--- config.mk ---
export PLATFORM = ihp-sg13g2
export DESIGN_NAME = montgomery_exp_window
export DESIGN_NICKNAME = d
export VERILOG_FILES = /design/src/rtl/montgomery_exp_window.sv
export SDC_FILE = /design/constraint.sdc
export NUM_CORES = 1
export LEC_CHECK = 0
export BUFFER_PORTS_ARGS = -buffer_cell sg13g2_buf_2
export CORE_UTILIZATION = 57
export DETAILED_ROUTE_END_ITERATION = 8
export GPL_ROUTABILITY_DRIVEN = 0
export PLACE_DENSITY_LB_ADDON = 0.12
export SYNTH_ARGS = -nofsm -noshare
export SYNTH_HDL_FRONTEND = slang
export SYNTH_SLANG_ARGS = --single-unit
--- constraint.sdc ---
create_clock -name clk -period 3.8 [get_ports clk]
set_input_delay 0.76 -clock clk [delete_from_list [all_inputs] [get_ports clk]]
set_output_delay 0.76 -clock clk [all_outputs]
set_load 0.02 [all_outputs]
--- src/rtl/montgomery_exp_window.sv ---
// Constant-time x^e mod m using fixed-window left-to-right exponentiation over a
// radix-2 bit-serial Montgomery multiplier; R^2 mod m is derived internally.
module montgomery_exp_window #(
    parameter int WORD_WIDTH = 32,
    parameter int E_WIDTH    = 17,
    parameter int WINDOW     = 4
) (
    input  logic                  clk,
    input  logic                  reset,
    input  logic                  enable,
    input  logic [WORD_WIDTH-1:0] x,
    input  logic [E_WIDTH-1:0]    e,
    input  logic [WORD_WIDTH-1:0] m,
    output logic                  busy,
    output logic                  done,
    output logic                  error,
    output logic [WORD_WIDTH-1:0] exp_result
);

    localparam int NW    = (E_WIDTH + WINDOW - 1) / WINDOW;
    localparam int TSIZE = 1 << WINDOW;
    localparam int EXT   = NW * WINDOW;
    localparam int MCW   = $clog2(WORD_WIDTH + 1);
    localparam int RCW   = $clog2(2 * WORD_WIDTH + 1);
    localparam int SQW   = $clog2(WINDOW + 1);
    localparam int WIW   = $clog2(NW + 1);

    typedef enum logic [2:0] {IDLE, R2, TOMONT, TABLE, EXP, FROMMONT, DONE} state_t;

    state_t                state;
    logic [WORD_WIDTH-1:0] x_reg, m_reg, v, r2, a_sh, b_op;
    logic [EXT-1:0]        e_sh;
    logic [WORD_WIDTH+1:0] t;
    logic [MCW-1:0]        mm_cnt;
    logic [RCW-1:0]        r2_cnt;
    logic [WORD_WIDTH-1:0] tbl [TSIZE];
    logic                  phase, fin;
    logic [WINDOW-1:0]     tbl_idx;
    logic [SQW-1:0]        sq_cnt;
    logic [WIW-1:0]        win_idx;

    logic [WORD_WIDTH+1:0] t_add, t_odd, t_step;
    logic [WORD_WIDTH-1:0] mm_res, v_next;
    logic [WORD_WIDTH:0]   v_dbl;
    logic [WINDOW-1:0]     digit;
    logic                  mm_last;

    // One multiplier iteration, the final conditional subtraction, and one R2 doubling.
    always_comb begin
        t_add   = t + (a_sh[0] ? {2'b00, b_op} : '0);
        t_odd   = t_add[0] ? t_add + {2'b00, m_reg} : t_add;
        t_step  = t_odd >> 1;
        mm_res  = WORD_WIDTH'((t >= {2'b00, m_reg}) ? t - {2'b00, m_reg} : t);
        v_dbl   = {v, 1'b0};
        v_next  = (v_dbl >= {1'b0, m_reg}) ? WORD_WIDTH'(v_dbl - {1'b0, m_reg})
                                           : v_dbl[WORD_WIDTH-1:0];
        digit   = e_sh[EXT-1 -: WINDOW];
        mm_last = (mm_cnt == MCW'(WORD_WIDTH));
    end

    always_ff @(posedge clk) begin
        if (reset) begin
            state      <= IDLE;
            busy       <= 1'b0;
            done       <= 1'b0;
            error      <= 1'b0;
            exp_result <= '0;
            fin        <= 1'b0;
        end else begin
            case (state)
                IDLE, DONE: begin
                    if (enable) begin
                        x_reg  <= x;
                        m_reg  <= m;
                        e_sh   <= EXT'(e);
                        done   <= 1'b0;
                        error  <= 1'b0;
                        busy   <= 1'b1;
                        v      <= WORD_WIDTH'(1);
                        r2_cnt <= '0;
                        fin    <= 1'b0;
                        state  <= R2;
                    end
                end
                R2: begin
                    // The first cycle only screens the modulus; doublings follow.
                    if (r2_cnt == '0) begin
                        if (!m_reg[0]) begin
                            done       <= 1'b1;
                            error      <= 1'b1;
                            busy       <= 1'b0;
                            exp_result <= '0;
                            state      <= DONE;
                        end else begin
                            r2_cnt <= r2_cnt + 1'b1;
                        end
                    end else begin
                        v      <= v_next;
                        r2_cnt <= r2_cnt + 1'b1;
                        if (r2_cnt == RCW'(2 * WORD_WIDTH)) begin
                            r2     <= v_next;
                            a_sh   <= WORD_WIDTH'(1);
                            b_op   <= v_next;
                            t      <= '0;
                            mm_cnt <= '0;
                            phase  <= 1'b0;
                            state  <= TOMONT;
                        end
                    end
                end
                default: begin
                    if (fin) begin
                        done  <= 1'b1;
                        busy  <= 1'b0;
                        state <= DONE;
                    end else if (!mm_last) begin
                        t      <= t_step;
                        a_sh   <= a_sh >> 1;
                        mm_cnt <= mm_cnt + 1'b1;
                    end else begin
                        // Product complete: store it and queue the next multiplication.
                        t      <= '0;
                        mm_cnt <= '0;
                        case (state)
                            TOMONT: begin
                                if (!phase) begin
                                    tbl[0] <= mm_res;
                                    a_sh   <= x_reg;
                                    b_op   <= r2;
                                    phase  <= 1'b1;
                                end else begin
                                    tbl[1] <= mm_res;
                                    if (TSIZE > 2) begin
                                        a_sh    <= mm_res;
                                        b_op    <= mm_res;
                                        tbl_idx <= WINDOW'(2);
                                        state   <= TABLE;
                                    end else begin
                                        a_sh    <= tbl[0];
                                        b_op    <= tbl[0];
                                        sq_cnt  <= '0;
                                        win_idx <= WIW'(NW - 1);
                                        state   <= EXP;
                                    end
                                end
                            end
                            TABLE: begin
                                tbl[tbl_idx] <= mm_res;
                                if (tbl_idx == WINDOW'(TSIZE - 1)) begin
                                    a_sh    <= tbl[0];
                                    b_op    <= tbl[0];
                                    sq_cnt  <= '0;
                                    win_idx <= WIW'(NW - 1);
                                    state   <= EXP;
                                end else begin
                                    tbl_idx <= tbl_idx + 1'b1;
                                    a_sh    <= mm_res;
                                    b_op    <= tbl[1];
                                end
                            end
                            EXP: begin
                                // Zero digits still multiply by T[0] to keep timing flat.
                                if (sq_cnt == SQW'(WINDOW)) begin
                                    a_sh   <= mm_res;
                                    sq_cnt <= '0;
                                    if (win_idx == '0) begin
                                        b_op  <= WORD_WIDTH'(1);
                                        state <= FROMMONT;
                                    end else begin
                                        b_op    <= mm_res;
                                        win_idx <= win_idx - 1'b1;
                                    end
                                end else if (sq_cnt == SQW'(WINDOW - 1)) begin
                                    a_sh   <= mm_res;
                                    b_op   <= tbl[digit];
                                    e_sh   <= e_sh << WINDOW;
                                    sq_cnt <= SQW'(WINDOW);
                                end else begin
                                    a_sh   <= mm_res;
                                    b_op   <= mm_res;
                                    sq_cnt <= sq_cnt + 1'b1;
                                end
                            end
                            default: begin
                                exp_result <= mm_res;
                                fin        <= 1'b1;
                            end
                        endcase
                    end
                end
            endcase
        end
    end

endmodule

# Yosys cells after proc, flatten, opt, wreduce, memory -nomap -nowiden
# Memory sizes are Yosys's and may differ from the RTL's. A register that Yosys moved wholly into a read port is not among the register bits.
# Index checks and enable logic that the tools add are counted.
[totals]
ff_bits = 309
mem_bits_rw = 512
output_inout_bits = 35
wordCells = 230
mem_count = 1
[classes]
addsub = 9
magnitude_cmp = 2
n_eq_ne = 32
mux = 123
bitwise_logic = 6
n_reduce_logical = 37
[mem_list]
columns = ["name", "words", "word_bits", "rd", "rd_clocked_by_memory_dff", "wr", "line", "source"]
rows = [
  ["tbl", 16, 32, 3, 1, 1, "36", "logic [WORD_WIDTH-1:0] tbl [TSIZE];"],
]
[op_table]
columns = ["operator", "count"]
rows = [
  ["$mux 32", 27],
  ["$pmux 32 s2", 4],
  ["$pmux 32 s3", 2],
  ["$mux 34", 4],
  ["$mux 20", 6],
  ["$add 34x32->34", 2],
  ["$pmux 34 s2", 1],
  ["$reduce_or 32->1", 2],
  ["$sub 32x32->32", 2],
  ["$mux 3", 15],
  ["$pmux 20 s2", 1],
  ["$mux 1", 38],
  ["$ge 34x32->1", 1],
  ["$ge 33x32->1", 1],
  ["$mux 33", 1],
  ["$mux 6", 4],
  ["$mux 7", 3],
  ["$reduce_and 7->1", 3],
  ["$mux 4", 5],
  ["$ne 2x2->1 const B", 10],
  ["$reduce_and 4->1", 5],
  ["$pmux 3 s2", 3],
  ["$reduce_and 6->1", 3],
  ["$reduce_and 8->1", 2],
  ["other kinds (34)", 64],
]

# Logic depth before layout (Yosys ltp)
# Gate-level depths: netlist of the first run.
[depth]
ltp_word = 10
mapped_depth = 33

# Worst setup path before layout of the first run
# OpenSTA, ideal clock, no wires.
[synth_path]
kind = "reg-to-reg"
startpoint = "register b_op[0]"
endpoint = "register t[31]"
setup_time_ns = 0.119
arrival_time_ns = 3.416
required_ns = 3.681
path_slack_ns = 0.264
stages_incl_launch_ff = 30
n_path_buf = 8
period_less_slack_ns = 3.536
path_cell_list = "dfrbpq_1 buf_4 buf_8 a21o_1 nand2_1 mux2_1 a221oi_1 buf_4 a221oi_1 a221oi_1 or3_1 buf_2 a221oi_1 o21ai_1 buf_4 a221oi_1 a22oi_1 o21ai_1 a221oi_1 or4_1 buf_1 a221oi_1 or3_1 a221oi_1 buf_4 o21ai_1 a221oi_1 buf_2 or4_1 nand3_1"
[synth_between]
elab_chain_len = 7
[synth_lines]
columns = ["element", "line", "source"]
rows = [
  ["start, declared", "31", "logic [WORD_WIDTH-1:0] x_reg, m_reg, v, r2, a_sh, b_op;"],
  ["start signal, assigned", "103", "b_op <= v_next;"],
  ["start signal, assigned", "129", "b_op <= r2;"],
  ["start signal, assigned", "135", "b_op <= mm_res;"],
  ["$mux 32 (*)", "50", "t_add = t + (a_sh[0] ? {2'b00, b_op} : '0);"],
  ["$add 34x32->34 (*)", "50", ""],
  ["$add 34x32->34", "51", "t_odd = t_add[0] ? t_add + {2'b00, m_reg} : t_add;"],
  ["$mux 34 (*)", "51", ""],
  ["$mux 33 (*)", "116", "end else if (!mm_last) begin"],
  ["$mux 34 (*)", "112", "if (fin) begin"],
  ["$pmux 34 s2 (*)", "70", "case (state)"],
  ["end signal, assigned", "117", "t <= t_step;"],
  ["end, declared", "33", "logic [WORD_WIDTH+1:0] t;"],
]
# Mark *: on every way between the ends. The rest lies on a longest branch, timed or not. The select of a mux whose other input is x is not followed.
# A chain may end at the register's enable or synchronous reset.

# Final worst setup path of the first run
[layout_path]
startpoint = "register a_sh[0]"
endpoint = "register t[31]"
[layout_between]
elab_chain_len = 7
[layout_lines]
columns = ["element", "line", "source"]
rows = [
  ["start, declared", "31", ""],
  ["start signal, assigned", "118", "a_sh <= a_sh >> 1;"],
  ["start signal, assigned", "128", "a_sh <= x_reg;"],
  ["start signal, assigned", "134", "a_sh <= mm_res;"],
  ["$mux 32 (*)", "50", ""],
  ["$add 34x32->34 (*)", "50", ""],
  ["$add 34x32->34", "51", ""],
  ["$mux 34 (*)", "51", ""],
  ["$mux 33 (*)", "116", ""],
  ["$mux 34 (*)", "112", ""],
  ["$pmux 34 s2 (*)", "70", ""],
]
# Marked as above.

==> results of run 1 <==
[worst register-to-register path: stages (launching register included)]
cell and delay (ns):
dfrbpq_2 0.21, buf_2 0.11, nand2_1 0.10, xnor2_1 0.13
a221oi_1 0.11, or3_1 0.20, buf_1 0.10, o21ai_1 0.15
a221oi_1 0.12, or3_1 0.20, a221oi_1 0.14, buf_2 0.13
o21ai_1 0.11, a221oi_1 0.25, a22oi_1 0.14, o21ai_1 0.12
buf_1 0.11, a221oi_1 0.07, or4_1 0.26, a221oi_1 0.19
or3_1 0.14, a221oi_1 0.08, o21ai_1 0.14, a221oi_1 0.09
buf_2 0.12, or4_1 0.20, nand3_1 0.04
[cell families (layout without fill, tap and decap cells)]
group,Yosys count,in the layout,share of synthesized area (%)
multiplexers,239,239,8.45
other,1,824,0.00841
flip-flops,824,824,46.8
AND/OR/NAND/NOR,1793,1793,16.7
buffers and inverters,802,1318,6.98
AO/OA/AOI/OAI,1494,1494,17.1
XOR/XNOR,239,239,4.02
[synth_stat cells (all sizes together)]
master	count
nand2	956
o21ai	934
dfrbpq	824
buf	654
nor2	305
a21oi	254
xnor2	195
inv	148
mux4	148
a221oi	134
a22oi	108
nor3	106
mux2	91
nand3	72
a21o	64
nor2b	64
nand2b	63
and2	59
xor2	44
nor4	30
or2	30
nand4	28
and3	27
nand3b	21
or3	17
or4	8
and4	7
tiehi	1
[power by group through the flow]
stage | combinational [mW] | sequential, mW | clock [mW]
floorplan | 9.25 | 13.4 | 0
global placement | 12.8 | 14.1 | 0
detailed placement | 13.0 | 14.1 | 0
CTS | 13.3 | 14.0 | 7.56
global route | 15.6 | 14.1 | 7.88
finish | 14.2 | 14.0 | 7.54
[routing by layer]
metal	vias up	wire length [microns]	global-route usage (%)
Metal5	-	136	0
Metal4	21	11400	0.984
Metal3	1354	82900	21.3
Metal2	18896	95200	31.8
Metal1	21228	-	-
[worst min path at each step]
stage,cells past startpoint,slack [ns],endpoint
6_report,2,0.28,tbl[6][29]
5_1_grt,2,0.29,tbl[7][5]
4_1_cts,2,0.28,tbl[3][28]
3_5_place_dp,2,0.28,tbl[12][3]
3_3_place_gp,2,0.27,tbl[9][6]
2_1_floorplan,2,0.26,r2[0]
[area by class of cell]
type	count	area, sq um	area share (%)
clock buffer	129	5850	5.74
sequential	824	40400	39.6
timing repair buffer	1041	8700	8.54
tie	824	5980	5.87
inverter	148	815	0.799
multi-input combinational	3765	40200	39.4
[metrics by stage]
| step | instance area, sq um | TNS [ns] | hold WS [ns] |
|---|---|---|---|
| floorplan | 92300 | 0 | 0.261 |
| global placement | 94600 | -0.220 | 0.271 |
| detailed placement | 94600 | -1.51 | 0.275 |
| CTS | 101000 | 0 | 0.282 |
| global route | 102000 | -8.73 | 0.294 |
| finish | 102000 | -0.167 | 0.280 |
[what timing repair did]
action,in CTS,in global routing
setup buffers,59,64
pin swaps,23,104
setup endpoints to repair,64,384
gates resized for setup,13,104
==> impl_summary.md, run 1 <==
Worst setup path
The most numerous cell type found on the critical path is a221oi_1. The startpoint of the worst register-to-register path is a_sh[0]. The launching element type of the critical path is a flip-flop. The kind of cell adding the most delay to the critical path is compound AO/OA/AOI/OAI gates. The most critical setup path has its startpoint at a_sh[0]. The kind of end point of the critical path is a flip-flop. The critical path is of the flip-flop to flip-flop type. For the worst setup path, the data required time is 4.04 ns. The number of gates on the worst path with buffers counted is 26. The buffers plus inverters on the worst setup path is 5. The largest single stage delay on the critical path is roughly 0.26 ns.

The register-to-register path setup slack is -0.05 ns. The number of cells on the worst reg-to-reg path is 26. The capturing instance or port of the critical path is t[31]. The standard cell with the maximum stage delay on the critical path is or4_1.

The biggest fanout along the worst timing path is 5. The arrival time at the worst endpoint is 4.09 ns. The reg-to-reg endpoint is t[31].

Routing
The detailed router's first-iteration violation count is around 2.8k. The via density per instance is 6.17. The final layout contains routed wiring with a total length of 190000 microns. In the routed design, unresolved DRC markers number 0.

The number of vias in the routed layout is 41.5k. The remaining number of nets flagged by the antenna check after routing is 0. The routed length per placed instance is 28.2 microns. The number of iterations in the first detailed-routing pass is 6.

Yosys
The synthesized design devotes to its leading area cell type between 40% and 50% of total area. The area of the mapped netlist is 0.0863 sq mm. The number of different library cells used by synthesis comes to 35.

Synthesis inferred a little over 800 register bits. The total number of yosys warnings is 1. Synthesis produced a netlist whose cell count is 5392. Yosys attributes the largest share of cell area to dfrbpq_1 47%, o21ai_1 9.8%, nand2_1 8.0%. The sequential-to-total area share from yosys stat is 46.8%.

The average instance in the mapped netlist occupies between 15 and 20 sq um. The library cell with the largest summed area after synthesis is dfrbpq_1.

Run status
The checks that failed: max-fanout violations, negative setup slack. The flow ran to the end, but the final reports show violations.

Layout
The number of antenna diodes in the final layout is 0. The post-route netlist has about 7.1% of its cells at a drive strength greater than 1. Relative to the synthesized area, the layout overhead comes to 18.1%. Fill cells in the final layout number 7226. The register name with the most flops is tbl.

Leaving out fill and tap cells, the most frequent cells in the layout are 952 x nand2_1, 934 x o21ai_1, 824 x tiehi, 814 x dfrbpq_1, 758 x buf_1. The final non-filler cell total is between 6k and 7k. The final net count is a little under 7k.

The largest registers in the layout are tbl x512, t x33. The number of flip-flops in the largest register is 512. The final core utilization is between 60% and 70%.

Leaving out fill and tap cells, the most frequent cell in the layout is nand2_1.

Clock tree
Clock tree synthesis found a total of between 800 and 900 sinks. The number of CTS-inserted buffers is between 100 and 150. Clock-pin slew was measured on the worst setup and hold paths at approximately 0.030 ns.

The clock tree root driver cell is buf_16. The H-tree generated during clock tree synthesis spans 4 levels. The insertion delay to the later sink of the worst-skew pair is roughly 0.36 ns.

The count of hold buffers inserted by post-cts repair is 0. TritonCTS built the clock tree. The worst-case clock buffer depth is 3.

Global route
The final global-route overflow total is 0. The via count of the first global-routing pass is between 40k and 50k. The number of antenna violations at the first check in global routing was 0.

The global-route wire length before repair is between 200000 and 300000 microns. The all-layer global routing usage is a little over an eighth. Entering global routing, the biggest net connects 17 pins.

Die
The number of cell rows is between 100 and 150. The flow inserted 0 tap cells. The height of the die is 424 microns.

The initial cell density of the core is between 50% and 60%. The number of ports placed on the die boundary is 119. The die footprint is between 0.15 and 0.2 sq mm. The total area inside the core boundary comes to 0.150 sq mm. The floorplan step set the die width to ~420 microns.

Placed design
Prior to clock tree synthesis, the placed netlist has a worst setup slack of -0.315 ns. The half-perimeter wire length after placement is around 150000 microns. Port buffering added ~120 buffers. In this run, placement finished with an instance count of ~6.5k.

Pwr
In this run the power density over the cells is 351 mW/mm^2. The relative contribution of combinational cells to total power is 39.8%. The maximum VDD drop is 0.00821 V. Summed over all nets, the switching power comes to 12.0 mW. Per report_power, the sequential group accounts for 39.2% of the total. The switching share of power is around a third. For this design the static power due to leakage is around 3600 nW. The fraction of power consumed by the clock network is 21.1%.

The internal power of the cells totals 23.7 mW. The design draws roughly 36 mW.

Timing
The worst slew margin relative to its limit is roughly 71%. Setup repair after global routing could not meet its margin everywhere. The highest attainable clock frequency is 259 MHz. At the pin with the least slew margin, the transition time is 0.739 ns. The final worst setup slack is -0.0549 ns. The number of max-fanout violations in the final report was 1. The total count of max-transition violations in the final report is 0. The count of final setup violators is 5. The number of hold-slack violations in the final timing report is 0. Between clock sinks in the finished design, the worst skew comes to ~0.017 ns. The share of the clock period used by the worst path after layout is 101%. The smallest clock period supported by the final layout is computed as ~3.9 ns.

Worst hold path
The tightest min-delay check is of the flip-flop to flip-flop type. The worst hold path begins at tbl[6][29].

Run
The max-cap violation count is 0.
Note: power is estimated with default switching activity, not from simulation.
==> inputs of run 2 (changes only) <==
--- a/config.mk
+++ b/config.mk
@@ -6,7 +6,7 @@
 export NUM_CORES = 1
 export LEC_CHECK = 0
 export BUFFER_PORTS_ARGS = -buffer_cell sg13g2_buf_2
-export CORE_UTILIZATION = 57
+export CORE_UTILIZATION = 63
 export DETAILED_ROUTE_END_ITERATION = 8
 export GPL_ROUTABILITY_DRIVEN = 0
 export PLACE_DENSITY_LB_ADDON = 0.12
==> constraint.sdc (replaced) <==
create_clock -name clk -period 4.3 [get_ports clk]
set_input_delay 0.86 -clock clk [delete_from_list [all_inputs] [get_ports clk]]
set_output_delay 0.86 -clock clk [all_outputs]
set_load 0.02 [all_outputs]
==> run 2 against run 1 <==
Net effect:
- power shrank 16%
- the run ends with max-fanout violations unresolved
- sequential cell count is the same
- largest cell class unchanged
- setup slack gained 0.23 ns
- hold slack lost 0.0014 ns
- via count shrank 1.8%
- critical path depth grew 1
- combinational power shrank 22%
- sequential share of layout area grew 1.1 points
- cell count shrank 3.6%
- final area shrank 2.7%
- non-clock buffer count shrank 241
==> impl_summary.md, run 2 (same netlist as run 1, synthesis figures left out) <==
Pwr
The internal power contribution is 19.9 mW (was 23.7 mW). The leakage power is 2870 nW (was 3590 nW). The relative contribution of combinational cells to total power is 36.8% (was 39.8%). The power density of the placed cells is 303 mW/mm^2 (was 351 mW/mm^2). The fraction of power consumed by the clock network is 22.0% (was 21.1%). The switching share of power is 33.7% (was 33.6%). The maximum VDD drop was 0.0103 V (was 0.00821 V). The relative contribution of sequential cells to total power is 41.1% (was 39.2%). The power spent charging and discharging nets is 10.2 mW (was 12.0 mW).

The total power is 30.1 mW (was 35.8 mW).

Global route
The largest net degree at the start of global routing is 17 (unchanged). The all-layer global routing usage is 14.0% (was 13.3%). The final global-route overflow total is 0 (unchanged). The global-route track usage on Metal4 was 1.01% (was 0.984%).

The number of antenna violations at the first check in global routing is 0 (unchanged). The via count of the first global-routing pass is 39.1k (was 40.1k). The global routing Metal3 resource utilization came to 22.4% (was 21.3%). The busiest layer in global routing is Metal2 (unchanged).

The routing usage on Metal2 is 33.8% (was 31.8%). The global-route wire length before repair is 277000 microns (was 284000 microns).

Clock tree
The insertion delay to the later sink of the worst-skew pair was 0.36 ns (about the same). The clock tree root driver cell is buf_16 (unchanged). The worst-case clock buffer depth is 3 (unchanged). The clock transition at the registers of the reported paths is 0.03 ns (about the same). The count of hold buffers inserted by post-cts repair is 0 (unchanged).

The clock tree from TritonCTS is built (unchanged). The depth of the CTS H-tree is 4 (unchanged). The total clock sinks came to 824 (unchanged).

The number of CTS-inserted buffers is 120 (unchanged).

Timing
The clock tree skew after final layout is 0.0208 ns (was 0.0169 ns). The total count of max-transition violations in the final report is 0 (unchanged). The final worst setup slack was 0.179 ns (was -0.0549 ns). The number of hold-slack violations in the final timing report was 0 (unchanged). The count of final setup violators is 0 (was 5). The slew at the pin with the worst max-slew slack was 0.777 ns (was 0.739 ns).

The highest attainable clock frequency is 243 MHz (was 259 MHz). The number of max-fanout violations in the final report was 1 (unchanged). The worst slew margin relative to its limit is 69.0% (was 70.5%).

Setup repair after global routing missed its margin: yes (unchanged). The final critical path time including I/O delays and setup is 4.12 ns (was 3.85 ns). The share of the clock period used by the worst path after layout is 95.8% (was 101%).

Worst setup path
The startpoint of the worst register-to-register path is a_sh[0] (unchanged). The launching element type of the critical path is a flip-flop (unchanged). The number of cells on the worst reg-to-reg path was 27 (was 26).

The beginning of the critical path is a_sh[0] (unchanged). The capturing instance or port of the critical path is t[32] (was t[31]). The reg-to-reg endpoint is t[32] (was t[31]). The arrival time at the worst endpoint was 4.37 ns (was 4.09 ns).

The biggest fanout along the worst timing path is 8 (was 5). The register-to-register path setup slack is 0.18 ns (was -0.05 ns). The kind of end point of the critical path was a flip-flop (unchanged). The required arrival time at the worst endpoint is 4.55 ns (was 4.04 ns). The critical setup path kind is flip-flop to flip-flop (unchanged).

Layout
Largest registers: tbl x512, t x33 (unchanged). The area growth from synthesis to layout came to 15.0% (was 18.1%). The layout cell share with drive strength beyond 1 is 4.84% (was 7.15%). The number of flip-flops in the largest register was 512 (unchanged). The final net count came to 6567 (was 6808). The antenna diode count is 0 (unchanged). The final non-filler cell total is 6490 (was 6731).

The final core utilization is 73.2% (was 68.0%). The most common cell after layout, fill and taps aside is nand2_1 (unchanged). Highest-count cells in the layout ignoring fill and taps: 955 x nand2_1, 934 x o21ai_1, 824 x tiehi, 823 x dfrbpq_1, 624 x buf_1 (was 952 x nand2_1, 934 x o21ai_1, 824 x tiehi, 814 x dfrbpq_1, 758 x buf_1). The register name with the most flops was tbl (unchanged).

Routing
The number of vias in the routed layout is 40.7k (was 41.5k). The detailed router's first-iteration violation count is 2641 (was 2828). The via density per instance is 6.28 (was 6.17).

The total detailed-routing wirelength was 183000 microns (was 190000 microns). The remaining number of nets flagged by the antenna check after routing is 0 (unchanged). The number of iterations in the first detailed-routing pass was 5 (was 6).

The post-route DRC violation count was 0 (unchanged). The routed length per placed instance was 28.1 microns (was 28.2 microns).

Run
The max-cap violation count is 0 (unchanged).

Die
The number of ports placed on the die boundary is 119 (unchanged). The number of tap cells added at floorplan was 0 (unchanged). The height of the die was 405 microns (was 424 microns). The die extent in x is 405 microns (was 424 microns).

The initial cell density of the core is 63.7% (was 57.6%). The core footprint is 0.136 sq mm (was 0.150 sq mm). The number of cell rows is 97 (was 102). The die footprint is 0.164 sq mm (was 0.180 sq mm).

Placed design
The setup slack at placement is -0.0337 ns (was -0.315 ns). The quantity of I/O buffers inserted on ports came to 118 (unchanged). The half-perimeter wire length after placement came to 145000 microns (was 150000 microns). The number of placed instances with taps included is 6300 (was 6491).

Worst hold path
The worst hold path class is flip-flop to flip-flop (unchanged).

Run status
Run status: finished, violations left (unchanged). Violations in the final reports: max-fanout violations (was max-fanout violations, negative setup slack).
run 2: cell count changes in the layout (fill, tap and decap cells not counted), sizes merged:
| cell | change |
|---|---|
| buf | -241 |
run 2: routing by layer:
| metal | share of wire [%] | wire [microns] |
|---|---|---|
| Metal5 | 0.024 | 44 |
| Metal4 | 5.8 | 10600 |
| Metal3 | 44 | 80700 |
| Metal2 | 50 | 91300 |
run 2: per-stage QoR:
stage	cell area, sq um	hold WS (ns)	TNS [ns]
floorplan	92300	0.261	0
global placement	92700	0.271	0
detailed placement	92700	0.275	-0.0376
CTS	98600	0.282	0
global route	99200	0.294	-0.118
finish	99200	0.279	0
run 2: power by group through the flow:
stage / clock network, mW / registers (mW) / logic (mW)
final: 6.63 / 12.4 / 11.1
after global routing: 6.92 / 12.5 / 12.1
after CTS: 6.65 / 12.4 / 10.4
after detailed placement: 0 / 12.4 / 10.3
after global placement: 0 / 12.4 / 10.2
after floorplan: 0 / 11.8 / 8.17
run 2: what timing repair did:
item	CTS	global route
cloned	0	0
endpoints found under the setup margin	2	254
resized for setup	0	18
setup buffers	2	59
pin swaps	3	39
endpoints found under the hold margin	0	0
run 2: worst min path at each step:
stage | depth (start not counted) | slack (ns) | to | from
finish | 2 | 0.28 | tbl[13][5] | tbl[13][5]
global route | 2 | 0.29 | tbl[8][14] | tbl[8][14]
CTS | 2 | 0.28 | tbl[14][16] | tbl[14][16]
detailed placement | 2 | 0.28 | tbl[8][25] | tbl[8][25]
global placement | 2 | 0.27 | tbl[11][19] | tbl[11][19]
floorplan | 2 | 0.26 | r2[0] | r2[0]
run 2: cell type report:
class	count	area (sq um)
clock buffer	129	5850
tie	824	5980
fill	5949	36300
multi-input combinational	3765	39900
inverter	148	807
timing repair buffer	800	6290
sequential	824	40400
run 2: critical path, cell delays in order, from the launching register on:
cell	delay [ns]
dfrbpq_2	0.22
buf_4	0.13
buf_1	0.14
nand2_1	0.09
a221oi_1	0.17
o21ai_1	0.18
a221oi_1	0.25
nand2_2	0.11
a22oi_1	0.13
nand4_1	0.17
a221oi_1	0.20
buf_2	0.13
o21ai_1	0.11
a221oi_1	0.17
buf_2	0.13
a22oi_1	0.09
o21ai_1	0.11
a221oi_1	0.14
or4_1	0.22
a221oi_1	0.24
or3_1	0.15
a221oi_1	0.07
buf_1	0.11
nor3_1	0.10
a221oi_1	0.06
buf_2	0.12
nor4_2	0.14
or3_1	0.12
==> inputs of run 3 (changes only) <==
--- a/config.mk
+++ b/config.mk
@@ -9,7 +9,7 @@
 export CORE_UTILIZATION = 63
 export DETAILED_ROUTE_END_ITERATION = 8
 export GPL_ROUTABILITY_DRIVEN = 0
-export PLACE_DENSITY_LB_ADDON = 0.12
+export PLACE_DENSITY = 0.83
 export SYNTH_ARGS = -nofsm -noshare
 export SYNTH_HDL_FRONTEND = slang
 export SYNTH_SLANG_ARGS = --single-unit
==> run 3 against run 2 <==
Net effect:
- final area shrank 0.22%
- critical endpoint unchanged
- the run still ends with max-fanout violations unresolved
- non-clock buffer count down 20
- core utilization fell by 0.16 points
- maximum frequency fell by 0.69%
- sequential share of layout area up 0.093 points
==> impl_summary.md, run 3 (same netlist as run 1, synthesis figures left out) <==
Run status
Violations in the final reports: max-fanout violations (unchanged). Run status: finished, violations left (unchanged).

Global route
The largest net degree at the start of global routing came to 17 (unchanged). The number of antenna violations at the first check in global routing was 0 (unchanged). The via count of the first global-routing pass was 40.1k (was 39.1k).

The global-route wire length before repair is 285000 microns (was 277000 microns). The final global-route overflow total was 0 (unchanged). The all-layer global routing usage is 14.4% (was 14.0%).

Pwr
The power density of the placed cells came to 303 mW/mm^2 (about the same). The maximum VDD drop is 0.0134 V (was 0.0103 V). The relative contribution of combinational cells to total power came to 36.5% (was 36.8%).

The switching share of power is 34.1% (was 33.7%). The leakage power is 2940 nW (was 2870 nW). The internal power contribution is 19.7 mW (was 19.9 mW). The fraction of power consumed by the clock network is 22.1% (was 22.0%). The power spent charging and discharging nets is 10.2 mW (about the same). The relative contribution of sequential cells to total power is 41.3% (was 41.1%). The total power was 30.0 mW (was 30.1 mW).

Routing
The via density per instance is 6.53 (was 6.28). The number of iterations in the first detailed-routing pass came to 5 (unchanged). The detailed router's first-iteration violation count is 3320 (was 2641).

The post-route DRC violation count came to 0 (unchanged). The remaining number of nets flagged by the antenna check after routing is 0 (unchanged). The number of vias in the routed layout was 42.3k (was 40.7k). The routed length per placed instance came to 29.1 microns (was 28.1 microns).

The total detailed-routing wirelength came to 188000 microns (was 183000 microns).

Clock tree
The clock transition at the registers of the reported paths is 0.03 ns (about the same). The total clock sinks came to 824 (unchanged). The depth of the CTS H-tree came to 4 (unchanged). The insertion delay to the later sink of the worst-skew pair was 0.36 ns (about the same). The count of hold buffers inserted by post-cts repair is 0 (unchanged). The number of CTS-inserted buffers was 120 (unchanged). The clock tree from TritonCTS is built (unchanged).

The worst-case clock buffer depth was 3 (unchanged). The clock tree root driver cell was buf_16 (unchanged).

Layout
The fill cell total of the finished layout came to 5697 (was 5949). The final core utilization was 73.0% (was 73.2%). Largest registers: tbl x512, t x33 (unchanged). The most common cell after layout, fill and taps aside is nand2_1 (unchanged).

The area of the multi-input gates was 0.0399 sq mm (about the same). The register name with the most flops is tbl (unchanged). The sequential cell area is 0.0404 sq mm (about the same). The layout cell share with drive strength beyond 1 is 4.71% (was 4.84%). Highest-count cells in the layout ignoring fill and taps: 955 x nand2_1, 934 x o21ai_1, 824 x tiehi, 822 x dfrbpq_1, 619 x buf_1 (was 955 x nand2_1, 934 x o21ai_1, 824 x tiehi, 823 x dfrbpq_1, 624 x buf_1).

The area growth from synthesis to layout is 14.7% (was 15.0%). The antenna diode count was 0 (unchanged). The final non-filler cell total is 6470 (was 6490). The number of flip-flops in the largest register is 512 (unchanged).

The final net count is 6547 (was 6567).

Timing
The final critical path time including I/O delays and setup came to 4.15 ns (was 4.12 ns). The worst slew margin relative to its limit is 65.2% (was 69.0%). The count of final setup violators came to 0 (unchanged). The final worst setup slack is 0.150 ns (was 0.179 ns). The share of the clock period used by the worst path after layout is 96.5% (was 95.8%). The total count of max-transition violations in the final report is 0 (unchanged). The clock tree skew after final layout is 0.0136 ns (was 0.0208 ns). Setup repair after global routing missed its margin: yes (unchanged).

The slew at the pin with the worst max-slew slack is 0.872 ns (was 0.777 ns). The highest attainable clock frequency is 241 MHz (was 243 MHz). The number of max-fanout violations in the final report was 1 (unchanged).

The number of hold-slack violations in the final timing report is 0 (unchanged). The final hold slack was 0.280 ns (was 0.279 ns).

Run
The max-cap violation count is 0 (unchanged).

Die
The height of the die came to 405 microns (unchanged). The number of tap cells added at floorplan is 0 (unchanged). The initial cell density of the core came to 63.7% (unchanged). The die extent in x was 405 microns (unchanged). The number of cell rows is 97 (unchanged). The number of ports placed on the die boundary is 119 (unchanged). The die footprint came to 0.164 sq mm (unchanged). The core footprint is 0.136 sq mm (unchanged).

Worst setup path
The kind of cell adding the most delay to the critical path is simple AND/OR/NAND/NOR gates (was compound AO/OA/AOI/OAI gates). The arrival time at the worst endpoint is 4.39 ns (was 4.37 ns). The most repeated library cell on the critical path is buf_2 (was a221oi_1). The largest incremental delay on the critical path was 0.26 ns (was 0.25 ns). The buffers plus inverters on the worst setup path is 8 (was 6). The standard cell with the maximum stage delay on the critical path is or4_1 (was a221oi_1). The biggest fanout along the worst timing path is 8 (unchanged). The critical setup path kind is flip-flop to flip-flop (unchanged). The kind of end point of the critical path is a flip-flop (unchanged). The required arrival time at the worst endpoint is 4.54 ns (was 4.55 ns). The launching element type of the critical path is a flip-flop (unchanged).

Placed design
The quantity of I/O buffers inserted on ports was 118 (unchanged). The setup slack at placement came to -0.290 ns (was -0.0337 ns). The number of placed instances with taps included was 6285 (was 6300).

The half-perimeter wire length after placement is 145000 microns (about the same).

Worst hold path
The worst hold path class is flip-flop to flip-flop (unchanged).
-- run 3: cell count changes in the layout (fill, tap and decap cells not counted), sizes merged --
cell,change
buf,-20
-- run 3: power by group through the flow --
stage                     Sequential (mW)  Clock [mW]  Combinational [mW]
after floorplan                      11.8           0                8.17
after detailed placement             12.5           0                10.2
after global placement               12.4           0                9.99
after CTS                            12.4        6.62                10.4
final                                12.4        6.63                10.9
after global routing                 12.5        6.88                11.9
-- run 3: final timing paths --
| check | from | cells after the start | slack (ns) | end |
|---|---|---|---|---|
| hold / removal | tbl[10][13] | 2 | 0.28 | tbl[10][13] |
| setup reg to reg | a_sh[0] | 29 | 0.15 | t[32] |
| hold reg to reg | tbl[10][13] | 2 | 0.28 | tbl[10][13] |
| setup / recovery | a_sh[0] | 29 | 0.15 | t[32] |
-- run 3: cell type report --
class                           count  area share, %
Sequential cell                   824           40.8
Multi-Input combinational cell   3765           40.3
Timing Repair Buffer              780           6.11
Tie cell                          824           6.04
Clock buffer                      129           5.91
Inverter                          148          0.817
-- run 3: routing by layer --
layer	GRT usage [%]	wire [microns]
Metal5	0.0165	278
Metal4	1.50	15700
Metal3	21.9	79200
Metal2	35.7	93000
-- run 3: metrics by stage --
step / instance area [sq um] / TNS [ns]
after floorplan: 92300 / 0
after global placement: 92600 / -0.190
after detailed placement: 92600 / -0.290
after CTS: 98500 / 0
after global routing: 99000 / -0.467
final: 99000 / 0
-- run 3: worst min-delay path: stages, from the launching register on --
cell and delay [ns]:
dfrbpq_1 0.17, nand2_1 0.03, o21ai_1 0.04
-- run 3: repair_timing --
item                                    in CTS  in global routing
resized for setup                            5                 16
pin swaps                                    3                 42
endpoints found under the setup margin       1                143
setup buffers                                3                 53
cloned                                       0                  0
